==> config.mk <==
export PLATFORM = asap7
export DESIGN_NAME = ofdm_symbol_scheduler
export DESIGN_NICKNAME = d
export VERILOG_FILES = /design/src/rtl/ofdm_symbol_scheduler.sv
export SDC_FILE = /design/constraint.sdc
export NUM_CORES = 1
export LEC_CHECK = 0
export BUFFER_PORTS_ARGS = -buffer_cell BUFx2_ASAP7_75t_R
export CAP_MARGIN = 30
export CORE_MARGIN = 0.75
export CORE_UTILIZATION = 58
export CORNER = BC
export CTS_BUF_LIST = BUFx8_ASAP7_75t_R
export DETAILED_ROUTE_END_ITERATION = 8
export GPL_ROUTABILITY_DRIVEN = 0
export PLACE_DENSITY = 0.81
export SKIP_LAST_GASP = 1
export SYNTH_ARGS = -nofsm -noshare
export SYNTH_HDL_FRONTEND = slang
export SYNTH_SLANG_ARGS = --single-unit
==> constraint.sdc <==
# times in ps, capacitances in fF
create_clock -name clk -period 280 [get_ports clk]
set_input_delay 14 -clock clk [delete_from_list [all_inputs] [get_ports clk]]
set_output_delay 14 -clock clk [all_outputs]
set_load 10 [all_outputs]
==> src/rtl/ofdm_symbol_scheduler.sv <==
// rtl/ofdm_symbol_scheduler.sv - drops preamble and cyclic prefixes, forwards FFT-sized symbols with strobes
module ofdm_symbol_scheduler #(
  parameter int PREAMBLE_LEN = 320,
  parameter int CP_LEN       = 16,
  parameter int FFT_LEN      = 64,
  parameter int DRAIN_CYCLES = 91,
  parameter int DW           = 12
) (
  input  logic          clk,
  input  logic          reset,
  input  logic          frame_start,
  input  logic [7:0]    n_sym,
  input  logic          valid_in,
  input  logic [DW-1:0] data_in_re,
  input  logic [DW-1:0] data_in_im,
  output logic [DW-1:0] data_out_re,
  output logic [DW-1:0] data_out_im,
  output logic          valid_out,
  output logic          sym_start,
  output logic          sym_end,
  output logic          last_symbol,
  output logic          frame_done,
  output logic          busy
);

  typedef enum logic [2:0] {S_IDLE, S_PRE, S_CP, S_DATA, S_DRAIN, S_DONE} state_e;

  localparam logic [8:0] PRE_LAST   = 9'(PREAMBLE_LEN - 1);
  localparam logic [6:0] CP_LAST    = 7'(CP_LEN - 1);
  localparam logic [6:0] FFT_LAST   = 7'(FFT_LEN - 1);
  localparam logic [6:0] DRAIN_LAST = 7'(DRAIN_CYCLES - 1);

  state_e        state_q;
  logic [8:0]    pre_cnt_q;
  logic [6:0]    cnt_q;
  logic [6:0]    drain_cnt_q;
  logic [7:0]    sym_left_q;
  logic [DW-1:0] data_re_q, data_im_q;
  logic          valid_q, sym_start_q, sym_end_q, last_symbol_q, frame_done_q, busy_q;

  always_ff @(posedge clk or negedge reset) begin
    if (!reset) begin
      state_q       <= S_IDLE;
      pre_cnt_q     <= '0;
      cnt_q         <= '0;
      drain_cnt_q   <= '0;
      sym_left_q    <= '0;
      data_re_q     <= '0;
      data_im_q     <= '0;
      valid_q       <= 1'b0;
      sym_start_q   <= 1'b0;
      sym_end_q     <= 1'b0;
      last_symbol_q <= 1'b0;
      frame_done_q  <= 1'b0;
      busy_q        <= 1'b0;
    end else begin
      valid_q      <= 1'b0;
      sym_start_q  <= 1'b0;
      sym_end_q    <= 1'b0;
      frame_done_q <= 1'b0;
      // A new frame_start always wins, aborting whatever frame is in flight.
      if (frame_start) begin
        state_q       <= S_PRE;
        sym_left_q    <= n_sym;
        pre_cnt_q     <= '0;
        cnt_q         <= '0;
        drain_cnt_q   <= '0;
        last_symbol_q <= 1'b0;
        busy_q        <= 1'b1;
      end else begin
        case (state_q)
          S_IDLE: busy_q <= 1'b0;
          S_PRE: if (valid_in) begin
            if (pre_cnt_q == PRE_LAST) begin
              pre_cnt_q <= '0;
              cnt_q     <= '0;
              if (sym_left_q != 8'd0) begin
                state_q <= S_CP;
              end else begin
                state_q      <= S_DONE;
                frame_done_q <= 1'b1;
              end
            end else begin
              pre_cnt_q <= pre_cnt_q + 9'd1;
            end
          end
          S_CP: if (valid_in) begin
            if (cnt_q == CP_LAST) begin
              cnt_q   <= '0;
              state_q <= S_DATA;
            end else begin
              cnt_q <= cnt_q + 7'd1;
            end
          end
          S_DATA: if (valid_in) begin
            valid_q     <= 1'b1;
            data_re_q   <= data_in_re;
            data_im_q   <= data_in_im;
            sym_start_q <= (cnt_q == 7'd0);
            if (cnt_q == 7'd0 && sym_left_q == 8'd1) last_symbol_q <= 1'b1;
            if (cnt_q == FFT_LAST) begin
              sym_end_q  <= 1'b1;
              sym_left_q <= sym_left_q - 8'd1;
              cnt_q      <= '0;
              if (sym_left_q == 8'd1) begin
                state_q     <= S_DRAIN;
                drain_cnt_q <= '0;
              end else begin
                state_q <= S_CP;
              end
            end else begin
              cnt_q <= cnt_q + 7'd1;
            end
          end
          S_DRAIN: begin
            if (drain_cnt_q == DRAIN_LAST) begin
              drain_cnt_q   <= '0;
              last_symbol_q <= 1'b0;
              state_q       <= S_DONE;
              frame_done_q  <= 1'b1;
            end else begin
              drain_cnt_q <= drain_cnt_q + 7'd1;
            end
          end
          S_DONE: begin
            state_q <= S_IDLE;
            busy_q  <= 1'b0;
          end
          default: state_q <= S_IDLE;
        endcase
      end
    end
  end

  assign data_out_re = data_re_q;
  assign data_out_im = data_im_q;
  assign valid_out   = valid_q;
  assign sym_start   = sym_start_q;
  assign sym_end     = sym_end_q;
  assign last_symbol = last_symbol_q;
  assign frame_done  = frame_done_q;
  assign busy        = busy_q;

endmodule

After elaboration in Yosys (flattened, before gate mapping)
Index checks and enable logic that the tools add are counted.
- register bits after elaboration: 64
- input bits: 36
- logic and storage cells: 113
- $add $sub $neg: 4
- equality and inequality tests: 20
- mux-type cells: 56
- bitwise logic cells: 1
- reduce and logical (&&, ||, !) cells: 19
- operator list (cell ; number):
    7-bit 2-to-1 mux ; 12
    9-bit 2-to-1 mux ; 4
    8-bit 2-to-1 mux ; 4
    3-bit 2-to-1 mux ; 10
    3-bit inequality test (second input constant) ; 9
    1-bit 2-to-1 mux ; 21
    7-bit case mux with 3 select lines ; 1
    3-bit case mux with 5 select lines ; 1
    7-bit by 1-bit adder with 7-bit output (second input constant) ; 2
    7-bit case mux with 2 select lines ; 1
    2-bit nonzero test ; 5
    9-bit by 1-bit adder with 9-bit output (second input constant) ; 1
    9-bit == test (second input constant) ; 1
    8-bit by 1-bit == test with 1-bit output (second input constant) ; 1
    4-bit AND reduction ; 2
    8-bit AND reduction ; 1
    8-bit nonzero test ; 1
    8-bit by 1-bit subtractor with 8-bit output (second input constant) ; 1
    7-bit by 4-bit == test with 1-bit output (second input constant) ; 1
    7-bit by 6-bit == test with 1-bit output (second input constant) ; 1
    7-bit == test (second input constant) ; 1
    7-bit logical NOT ; 1
    3-bit by 2-bit == test with 1-bit output (second input constant) ; 2
    3-bit == test (second input constant) ; 2
    12 further kinds ; 14

Depth between registers and ports, before layout
Gate-level depths: netlist of run 1.
- word-level depth: 6
- depth in mapped cells: 8
- depth with buffers taken out: 5

Worst setup path before layout of run 1
Ideal clock, no wire load.
- path type: register to register
- from: reg pre_cnt_q[0]
- to: reg cnt_q[2]
- library setup time: 15.5 ps
- arrival: 206.8 ps
- data required time: 264.5 ps
- path slack: 57.7 ps
- cell stages (with the launch flop): 7
- path buffers: 1
- period minus slack after synthesis: 222.3 ps
- path through: DFFASRHQNx1 -> OR4x2 -> OR5x1 -> AO21x1 -> BUFx6f -> OR3x2 -> OAI22x1
- cells in the longest elaborated chain, start to end: 3
- RTL lines (what ; line ; source):
    start: declaration ; 34 ; logic [8:0] pre_cnt_q;
    start signal: assignment ; 84 ; pre_cnt_q <= pre_cnt_q + 9'd1;
    9-bit == test ; 74 ; if (pre_cnt_q == PRE_LAST) begin
    3-bit inequality test (no line) ; n/a ;
    5-bit AND reduction (no line) ; n/a ;
    end signal: assignment ; 92 ; cnt_q <= cnt_q + 7'd1;
    end signal: assignment ; 112 ; cnt_q <= cnt_q + 7'd1;
    end: declaration ; 35 ; logic [6:0] cnt_q;
Every way passes these cells.
A chain may end at the register's enable or synchronous reset.

Worst setup path after layout of run 1
Ends and elaborated chain as after synthesis.

==> results of run 1 <==
==> power breakdown <==
group | total, W | switching, W | internal, W
Sequential | 0.000440 | 0.0000525 | 0.000387
Clock | 0.000305 | 0.000147 | 0.000158
Combinational | 0.000786 | 0.000485 | 0.000301
==> registers in the layout, indices dropped and copies added (netlist names) <==
name         count
data_out_re     12
busy             1
valid_out        1
data_out_im     12
drain_cnt_q      7
cnt_q            7
sym_end          1
frame_done       1
last_symbol      1
state_q          3
pre_cnt_q        9
sym_start        1
sym_left_q       8
==> kinds of logic after synthesis <==
family                    count (synthesis)
buffers and inverters                    73
other                                     1
AOI/OAI and AO/OA                        89
xor gates and xnor gates                  8
and+or+nand+nor                         133
DFF                                      64
==> per-stage QoR <==
step                      cell area (µm²)  utilization  instances  power (W)
after global placement               60.7        0.699        550    0.00119
after CTS                            66.9        0.771        622    0.00152
after floorplan                      55.0            -        431    0.00108
after detailed placement             60.7        0.699        550    0.00120
final                                67.5        0.778        627    0.00153
after global routing                 67.5        0.778        627    0.00157
==> worst paths after layout <==
check | startpoint | end | slack [ps] | depth (start not counted)
worst max-delay path | pre_cnt_q[0] | cnt_q[2] | 36 | 5
worst max register to register | pre_cnt_q[0] | cnt_q[2] | 36 | 5
worst min register to register | drain_cnt_q[5] | drain_cnt_q[5] | 38 | 1
min in group asynchronous | reset | pre_cnt_q[3] | 5 | 3
worst min-delay path | n_sym[1] | sym_left_q[1] | 0.2 | 3
max in group asynchronous | reset | data_out_re[5] | 217 | 4
==> routing by layer <==
metal | GRT usage | routed length [µm]
M2 | 0.240 | 373
M7 | 0 | 0
M4 | 0.0347 | 121
M5 | 0.0344 | 44
M6 | 0 | 0
M3 | 0.262 | 621
==> cell usage in the layout, fill, tap and decap left out, types with 9 or more instances in the layout <==
master / count
BUFx2: 125
DFFASRHQNx1: 64
TIEHIx1: 64
INVx1: 52
AND2x2: 39
AO21x1: 35
OR3x1: 15
AND3x1: 13
NOR2x1: 12
OR4x1: 12
OAI21x1: 11
AOI21x1: 11
AND4x1: 10
BUFx8: 9
==> worst register-to-register path, stage delays in order, from the launching register on <==
cell,delay [ps]
DFFASRHQNx1,52
OR4x2,42
OR5x1,44
AO21x1,39
OR3x2,38
OAI22x1,13
==> area by class of cell <==
cell class | instances | area [µm²]
flip-flops and latches | 64 | 24.3
multi-input cells | 230 | 24.0
fillers | 402 | 19.2
repair buffers | 132 | 9.96
tie cells | 64 | 2.80
inverters | 53 | 2.33
well taps | 68 | 1.98
clock buffers | 9 | 1.57
clock inverters | 7 | 0.554
==> repair_timing <==
action,in CTS,in global routing
hold endpoints to repair,32,25
gates resized for setup,0,0
hold buffers,56,4
==> summary.txt, run 1 <==
status = complete, no violations
DR iter-0 viols = 97
Rows = 34
Mapped Area = 52.3 µm²
DR pass1 iterations = 4
Worst Setup End Kind = flop
Pleak = 32.7 nW
family with the most delay on the worst path = simple AND/OR/NAND/NOR gates
H-Tree Depth = 3
ys flop type = DFFASRHQNx1
Vias = 4194
Yosys Warn Count = 1
area fraction in compound gates after synthesis = 0.191
ANT cells = 0
Port Buffers = 65
Worst slew margin = 0.701
vias in the first global route = 3952
clk_skew = 4.36 ps
# nets final = 590
Routed WL = 1.16 mm
setup bufs post-CTS = 0
grt total ovfl = 0
unrepaired setup endpoints after global routing = no
gr usage total = 0.118
required time worst endpoint = 305 ps
sequential fraction of the synthesis area = 0.464
synth top area cells = DFFASRHQNx1 (46%), AND2x2 (6.5%), AO21x1 (5.9%), INVx1 (4.4%), OR3x1 (2.5%)
setup ws final = 36.0 ps
simple-gate area share of the yosys netlist = 0.245
Synth top area share = 0.464
share of post-route cells with drive strength above 1 = 0.406
final max-slew violation count = 0
XOR/XNOR share of the synthesized area = 0.0245
fraction of registers with async set/reset = 1.00
die area = 121 µm²
largest family of logic cells by synthesized area = simple AND/OR/NAND/NOR gates
Critical Path AT = 269 ps
Max-Cap Viols = 0
CTS tree = built
Yosys cell types = 37
critical path class = reg2reg
Crit path buffers/inverters = 0
Clock Latency Late Sink = 42 ps
Post-Place Setup Slack = 41.9 ps
DR vias/cell = 6.69
Area Growth Syn to Fin = 29.1%
Slew @ Worst Pin = 95.7 ps
Die H = 11.0 µm
Power Density = 22700 mW/mm²
Post-Synthesis Cells = 368
count of final hold-check violations = 0
CTS Buf Count = 9
fin crit period = 244 ps
DRC = 0
I/O Pins = 66
Initial Util = 0.603
Hold Slack = 0.162 ps
Die W = 11.0 µm
Routed wire per std cell = 1.85 µm
largest stage delay on the critical path = 52 ps
Root Buffer Master = BUFx8
DP Wirelength = 713 µm
Clock transition at path regs = 15 ps
adder-cell area share of the yosys netlist = 0
Mean Syn Cell Area = 0.142 µm²
Yosys reg bits = 64
# setup viols final = 0
Peak supply drop = 9.16 mV
post-synth top area cell = DFFASRHQNx1
Critical Path Slowest Stage Cell = DFFASRHQNx1
TNS Setup = 0 ps
largest net degree at the start of global routing = 65
CP Cell Sequence = OR4x2, OR5x1, AO21x1, OR3x2, OAI22x1
core area = 86.8 µm²
Clock Path Buffers = 2
CP max FO = 9
most frequent cell after synthesis = DFFASRHQNx1
critical path launch point type = flop
Post-DRT Antenna Nets = 0
period utilization = 0.871
first-pass GRT wire length = 1.85 mm
synth cell count leaders = DFFASRHQNx1 (64), INVx1 (52), AND2x2 (39), AO21x1 (35)
max frequency = 4.10 GHz
clk sinks = 64
Hold Crit Class = in2reg
Power figures use the tool's default switching activity.
==> inputs of run 2 (changes only) <==
Settings changed: ABC_AREA from default to 1, CTS_CLUSTER_DIAMETER from default to 15, PLACE_DENSITY 0.81 to 0.8.
==> summary.txt, run 2 <==
# setup viols final = 0
Peak supply drop = 11.9 mV
synth top area cells = DFFASRHQNx1 (43%), NOR2x1 (9.0%), OAI21x1 (7.0%), NAND2x1 (6.9%), AO21x1 (5.6%)
most frequent cells in the layout = BUFx2 (129), INVx1 (70), DFFASRHQNx1 (64), TIEHIx1 (64), NOR2x1 (58)
# nets final = 641
Rows = 36
sequential fraction of the synthesis area = 0.428
Critical R2R Capture = cnt_q[6]
vias in the first global route = 4074
Final Instance Area = 72.0 µm²
I/O Pins = 66
Crit path buffers/inverters = 0
Power Density = 21700 mW/mm²
Post-DRT Antenna Nets = 0
Placed Area = 65.0 µm²
fin crit period = 230 ps
R2R cell count = 7
Vias = 4131
largest stage delay on the critical path = 67 ps
status = complete, no violations
Yosys reg bits = 64
ANT cells = 0
DRC = 0
Initial Util = 0.593
Die H = 11.4 µm
Clock Latency Late Sink = 41 ps
largest net degree at the start of global routing = 65
fraction of registers with async set/reset = 1.00
H-Tree Depth = 3
grt total ovfl = 0
DP Wirelength = 735 µm
family with the most delay on the worst path = simple AND/OR/NAND/NOR gates
Die W = 11.4 µm
area fraction in compound gates after synthesis = 0.204
register area = 24.3 µm²
TNS Setup = 0 ps
DR WL M4 = 84 µm
Routed wire per std cell = 1.53 µm
adder-cell area share of the yosys netlist = 0
Port Buffers = 65
final core occ = 0.754
clk sinks = 64
ys flop type = DFFASRHQNx1
Worst Setup End Kind = flop
worst r2r src = state_q[0]
Routed M3 length = 551 µm
Yosys Warn Count = 1
DR vias/cell = 6.06
XOR/XNOR share of the synthesized area = 0.0340
Mapped Area = 56.6 µm²
Root Buffer Master = BUFx8
max layer used = M5
Critical Path AT = 256 ps
Pleak = 34.3 nW
required time worst endpoint = 305 ps
placed cells = 601
wire length on M2 = 358 µm
post-synth top area cell = DFFASRHQNx1
Post-Synthesis Cells = 417
final max-slew violation count = 0
fillcell total = 484
simple-gate area share of the yosys netlist = 0.246
Hold Path Origin = n_sym[7]
CP max FO = 11
DR pass1 iterations = 3
Finished Layout Cells = 682
unrepaired setup endpoints after global routing = no
Critical Path Slowest Stage Cell = DFFASRHQNx1
hold path endpoint = sym_left_q[7]
most common cell after layout, fill and taps aside = BUFx2
core area = 95.5 µm²
largest family of logic cells by synthesized area = simple AND/OR/NAND/NOR gates
gr usage total = 0.107
Hold Crit Class = in2reg
cts hold-fix bufs = 62
FF-to-FF setup slack = 50 ps
Worst slew margin = 0.733
period utilization = 0.823
DR iter-0 viols = 74
critical path class = reg2reg
Synth top area share = 0.428
CTS tree = built
Yosys cell types = 33
Max-Cap Viols = 0
setup bufs post-CTS = 0
most frequent cell after synthesis = INVx1
critical path launch point type = flop
Area Growth Syn to Fin = 27.1%
die area = 130 µm²
Slew @ Worst Pin = 85.5 ps
first-pass GRT wire length = 1.75 mm
synth cell count leaders = INVx1 (68), DFFASRHQNx1 (64), NOR2x1 (58), NAND2x1 (45), AO21x1 (36)
CTS Buf Count = 9
CTS resizes = 0
Routed WL = 1.04 mm
share of post-route cells with drive strength above 1 = 0.307
WHS Path Cells = 4
multi-input logic area = 27.4 µm²
clk_skew = 2.90 ps
max frequency = 4.34 GHz
count of final hold-check violations = 0
Clock Path Buffers = 2
Mean Syn Cell Area = 0.136 µm²
Hold Slack = 0.671 ps
Clock transition at path regs = 11 ps
CP Cell Sequence = NOR2x1, NAND2x2, NOR2x2, OAI21x1, NAND2x2, NAND2x1, OAI21x1
## run 2: cells by family after synthesis
kind of cell / count (synthesis)
DFF: 64
and+or+nand+nor: 143
AOI/OAI and AO/OA: 105
xor gates and xnor gates: 12
buffers and inverters: 92
other: 1
## run 2: where the power goes
part / leakage [nW] / switching [W] / internal [W] / total, W
registers: 7.04 / 0.0000822 / 0.000405 / 0.000487
logic: 25.6 / 0.000526 / 0.000256 / 0.000782
clock network: 1.68 / 0.000138 / 0.000156 / 0.000294
total: 34.3 / 0.000747 / 0.000817 / 0.00156
## run 2: how the worst max path moves through the flow
| stage | start | end | cells after the start |
|---|---|---|---|
| after floorplan | state_q[1] | cnt_q[2] | 9 |
| after global placement | state_q[1] | cnt_q[4] | 8 |
| after detailed placement | state_q[1] | cnt_q[3] | 8 |
| after CTS | state_q[1] | cnt_q[3] | 8 |
| after global routing | state_q[1] | cnt_q[2] | 8 |
| final | state_q[0] | cnt_q[6] | 7 |
## run 2: final cells by class
class                           instances  area share
Multi-Input combinational cell        260       0.381
Sequential cell                        64       0.337
Timing Repair Buffer                  132       0.138
Inverter                               74      0.0470
Tie cell                               64      0.0389
Tap cell                               72      0.0292
Clock buffer                            9      0.0219
Clock inverter                          7     0.00668
## run 2: stage by stage
stage,setup slack (ps),power (W)
2_1_floorplan,75.1,0.00112
3_3_place_gp,59.1,0.00124
5_1_grt,42.3,0.00161
6_report,49.6,0.00156
4_1_cts,51.0,0.00156
3_5_place_dp,53.5,0.00125
## run 2: per-layer routing
layer / vias to the layer above / GRT usage
M2: 2222 / 0.225
M1: 1623 / -
M7: - / 0
M4: 61 / 0.0281
M3: 225 / 0.233
M5: 0 / 0.0361
M6: 0 / 0
## run 2: worst reg2reg max path: stages (launching register included)
cell and delay (ps):
DFFASRHQNx1 67, NOR2x1 26, NAND2x2 17, NOR2x2 15
OAI21x1 29, NAND2x2 40, NAND2x1 15, OAI21x1 7
==> inputs of run 3 (changes only) <==
Settings changed: ABC_AREA 1 to 0, PLACE_DENSITY 0.8 to 0.81.
Clock period 280 ps to 240 ps, I/O delays scaled along.
==> summary.txt, run 3 (synthesis results as in run 1) <==
Routed M3 length = 608 µm
final core occ = 0.791
Final Instance Area = 68.7 µm²
setup ws final = 15.8 ps
DR WL M4 = 118 µm
CTS tree = built
Power Density = 26200 mW/mm²
H-Tree Depth = 3
Slew @ Worst Pin = 85.6 ps
count of final hold-check violations = 4
Hold Slack = -1.15 ps
most common cell after layout, fill and taps aside = BUFx2
max frequency = 4.46 GHz
wire length on M2 = 359 µm
largest net degree at the start of global routing = 65
critical path launch point type = flop
unrepaired setup endpoints after global routing = no
worst r2r src = pre_cnt_q[2]
# nets final = 603
Critical Path Slowest Stage Cell = DFFASRHQNx1
gr usage total = 0.119
Routed WL = 1.13 mm
I/O Pins = 66
vias in the first global route = 4021
CTS resizes = 0
largest stage delay on the critical path = 50 ps
Hold Crit Class = in2async
Initial Util = 0.603
Rows = 34
CP max FO = 9
Port Buffers = 65
clk sinks = 64
DRC = 0
Root Buffer Master = BUFx8
Clock Latency Late Sink = 41 ps
period utilization = 0.934
family with the most delay on the worst path = simple AND/OR/NAND/NOR gates
Vias = 4263
grt total ovfl = 0
Area Growth Syn to Fin = 31.4%
share of post-route cells with drive strength above 1 = 0.420
fillcell total = 406
Die W = 11.0 µm
failing checks = negative hold slack
Peak supply drop = 10.7 mV
die area = 121 µm²
Critical Path AT = 249 ps
Crit path buffers/inverters = 0
R2R cell count = 5
# setup viols final = 0
status = finished with violations
Pleak = 34.0 nW
clk_skew = 3.06 ps
final max-slew violation count = 0
Critical R2R Capture = cnt_q[2]
Post-Place Setup Slack = 19.3 ps
Max-Cap Viols = 0
critical path class = reg2reg
CP Cell Sequence = OR4x2, OR5x1, AO21x1, OR3x2, OAI22x1
DR vias/cell = 6.66
DR pass1 iterations = 4
required time worst endpoint = 265 ps
ANT cells = 0
first-pass GRT wire length = 1.87 mm
Worst Setup End Kind = flop
most frequent cells in the layout = BUFx2 (126), DFFASRHQNx1 (64), TIEHIx1 (64), INVx1 (52), AND2x2 (39)
DR iter-0 viols = 111
Post-DRT Antenna Nets = 0
TNS Setup = 0 ps
Placed Area = 61.9 µm²
fin crit period = 224 ps
Clock Path Buffers = 2
DP Wirelength = 740 µm
CTS Buf Count = 9
FF-to-FF setup slack = 16 ps
Die H = 11.0 µm
Routed wire per std cell = 1.76 µm
Worst slew margin = 0.732
Clock transition at path regs = 12 ps
core area = 86.8 µm²
[run 3: changes by cell type in the layout (fill, tap and decap cells not counted), moves of 15 or more]
| cell | change |
|---|---|
| NOR2x1 | -46 |
| INVx1 | -18 |
| OAI21x1 | -23 |
| BUFx3 | +17 |
| OR3x1 | +15 |
| NAND2x1 | -37 |
| AND2x2 | +34 |
[run 3: what timing repair did]
item,in CTS,in global routing
setup buffers,0,0
hold buffers,61,0
endpoints found under the hold margin,97,0
[run 3: worst reg2reg max path: stages (launching register included)]
cell,delay [ps]
DFFASRHQNx1,50
OR4x2,35
OR5x1,37
AO21x1,37
OR3x2,36
OAI22x1,13
[run 3: routing by layer]
| metal | up-vias | part of all wire | global-route usage |
|---|---|---|---|
| M7 | - | 0 | 0 |
| M6 | 0 | 0 | 0 |
| M5 | 0 | 0.036 | 0.0337 |
| M4 | 57 | 0.10 | 0.0364 |
| M3 | 337 | 0.54 | 0.264 |
| M2 | 2278 | 0.32 | 0.244 |
| M1 | 1591 | - | - |
[run 3: power by group]
| part | switching (W) | internal (W) | leakage, nW |
|---|---|---|---|
| clock | 0.000172 | 0.000184 | 1.76 |
| sequential | 0.0000512 | 0.000452 | 6.95 |
| combinational | 0.000575 | 0.000367 | 25.3 |
[run 3: worst max-delay path by stage]
stage	slack, ps	depth (start not counted)	from	to
finish	16	5	pre_cnt_q[2]	cnt_q[2]
detailed placement	19	5	pre_cnt_q[2]	cnt_q[2]
floorplan	18	6	pre_cnt_q[0]	cnt_q[2]
global route	11	5	pre_cnt_q[2]	cnt_q[2]
global placement	22	5	pre_cnt_q[2]	cnt_q[2]
CTS	16	5	pre_cnt_q[2]	cnt_q[2]
[run 3: final cells by class]
type                            instances  area [µm²]  area share
Inverter                               53        2.33      0.0340
Tie cell                               64        2.80      0.0408
Clock inverter                          7       0.758      0.0110
Tap cell                               68        1.98      0.0289
Clock buffer                            9        1.57      0.0229
Timing Repair Buffer                  145        10.9       0.159
Multi-Input combinational cell        230        24.0       0.350
Sequential cell                        64        24.3       0.353
[run 3: metrics by stage]
| stage | std cells | power (W) | hold WS (ps) |
|---|---|---|---|
| finish | 640 | 0.00180 | -1.15 |
| global route | 640 | 0.00185 | 0.119 |
| CTS | 640 | 0.00179 | 1.06 |
| detailed placement | 563 | 0.00142 | 27.0 |
| global placement | 563 | 0.00141 | 26.8 |
| floorplan | 431 | 0.00126 | -4.90 |
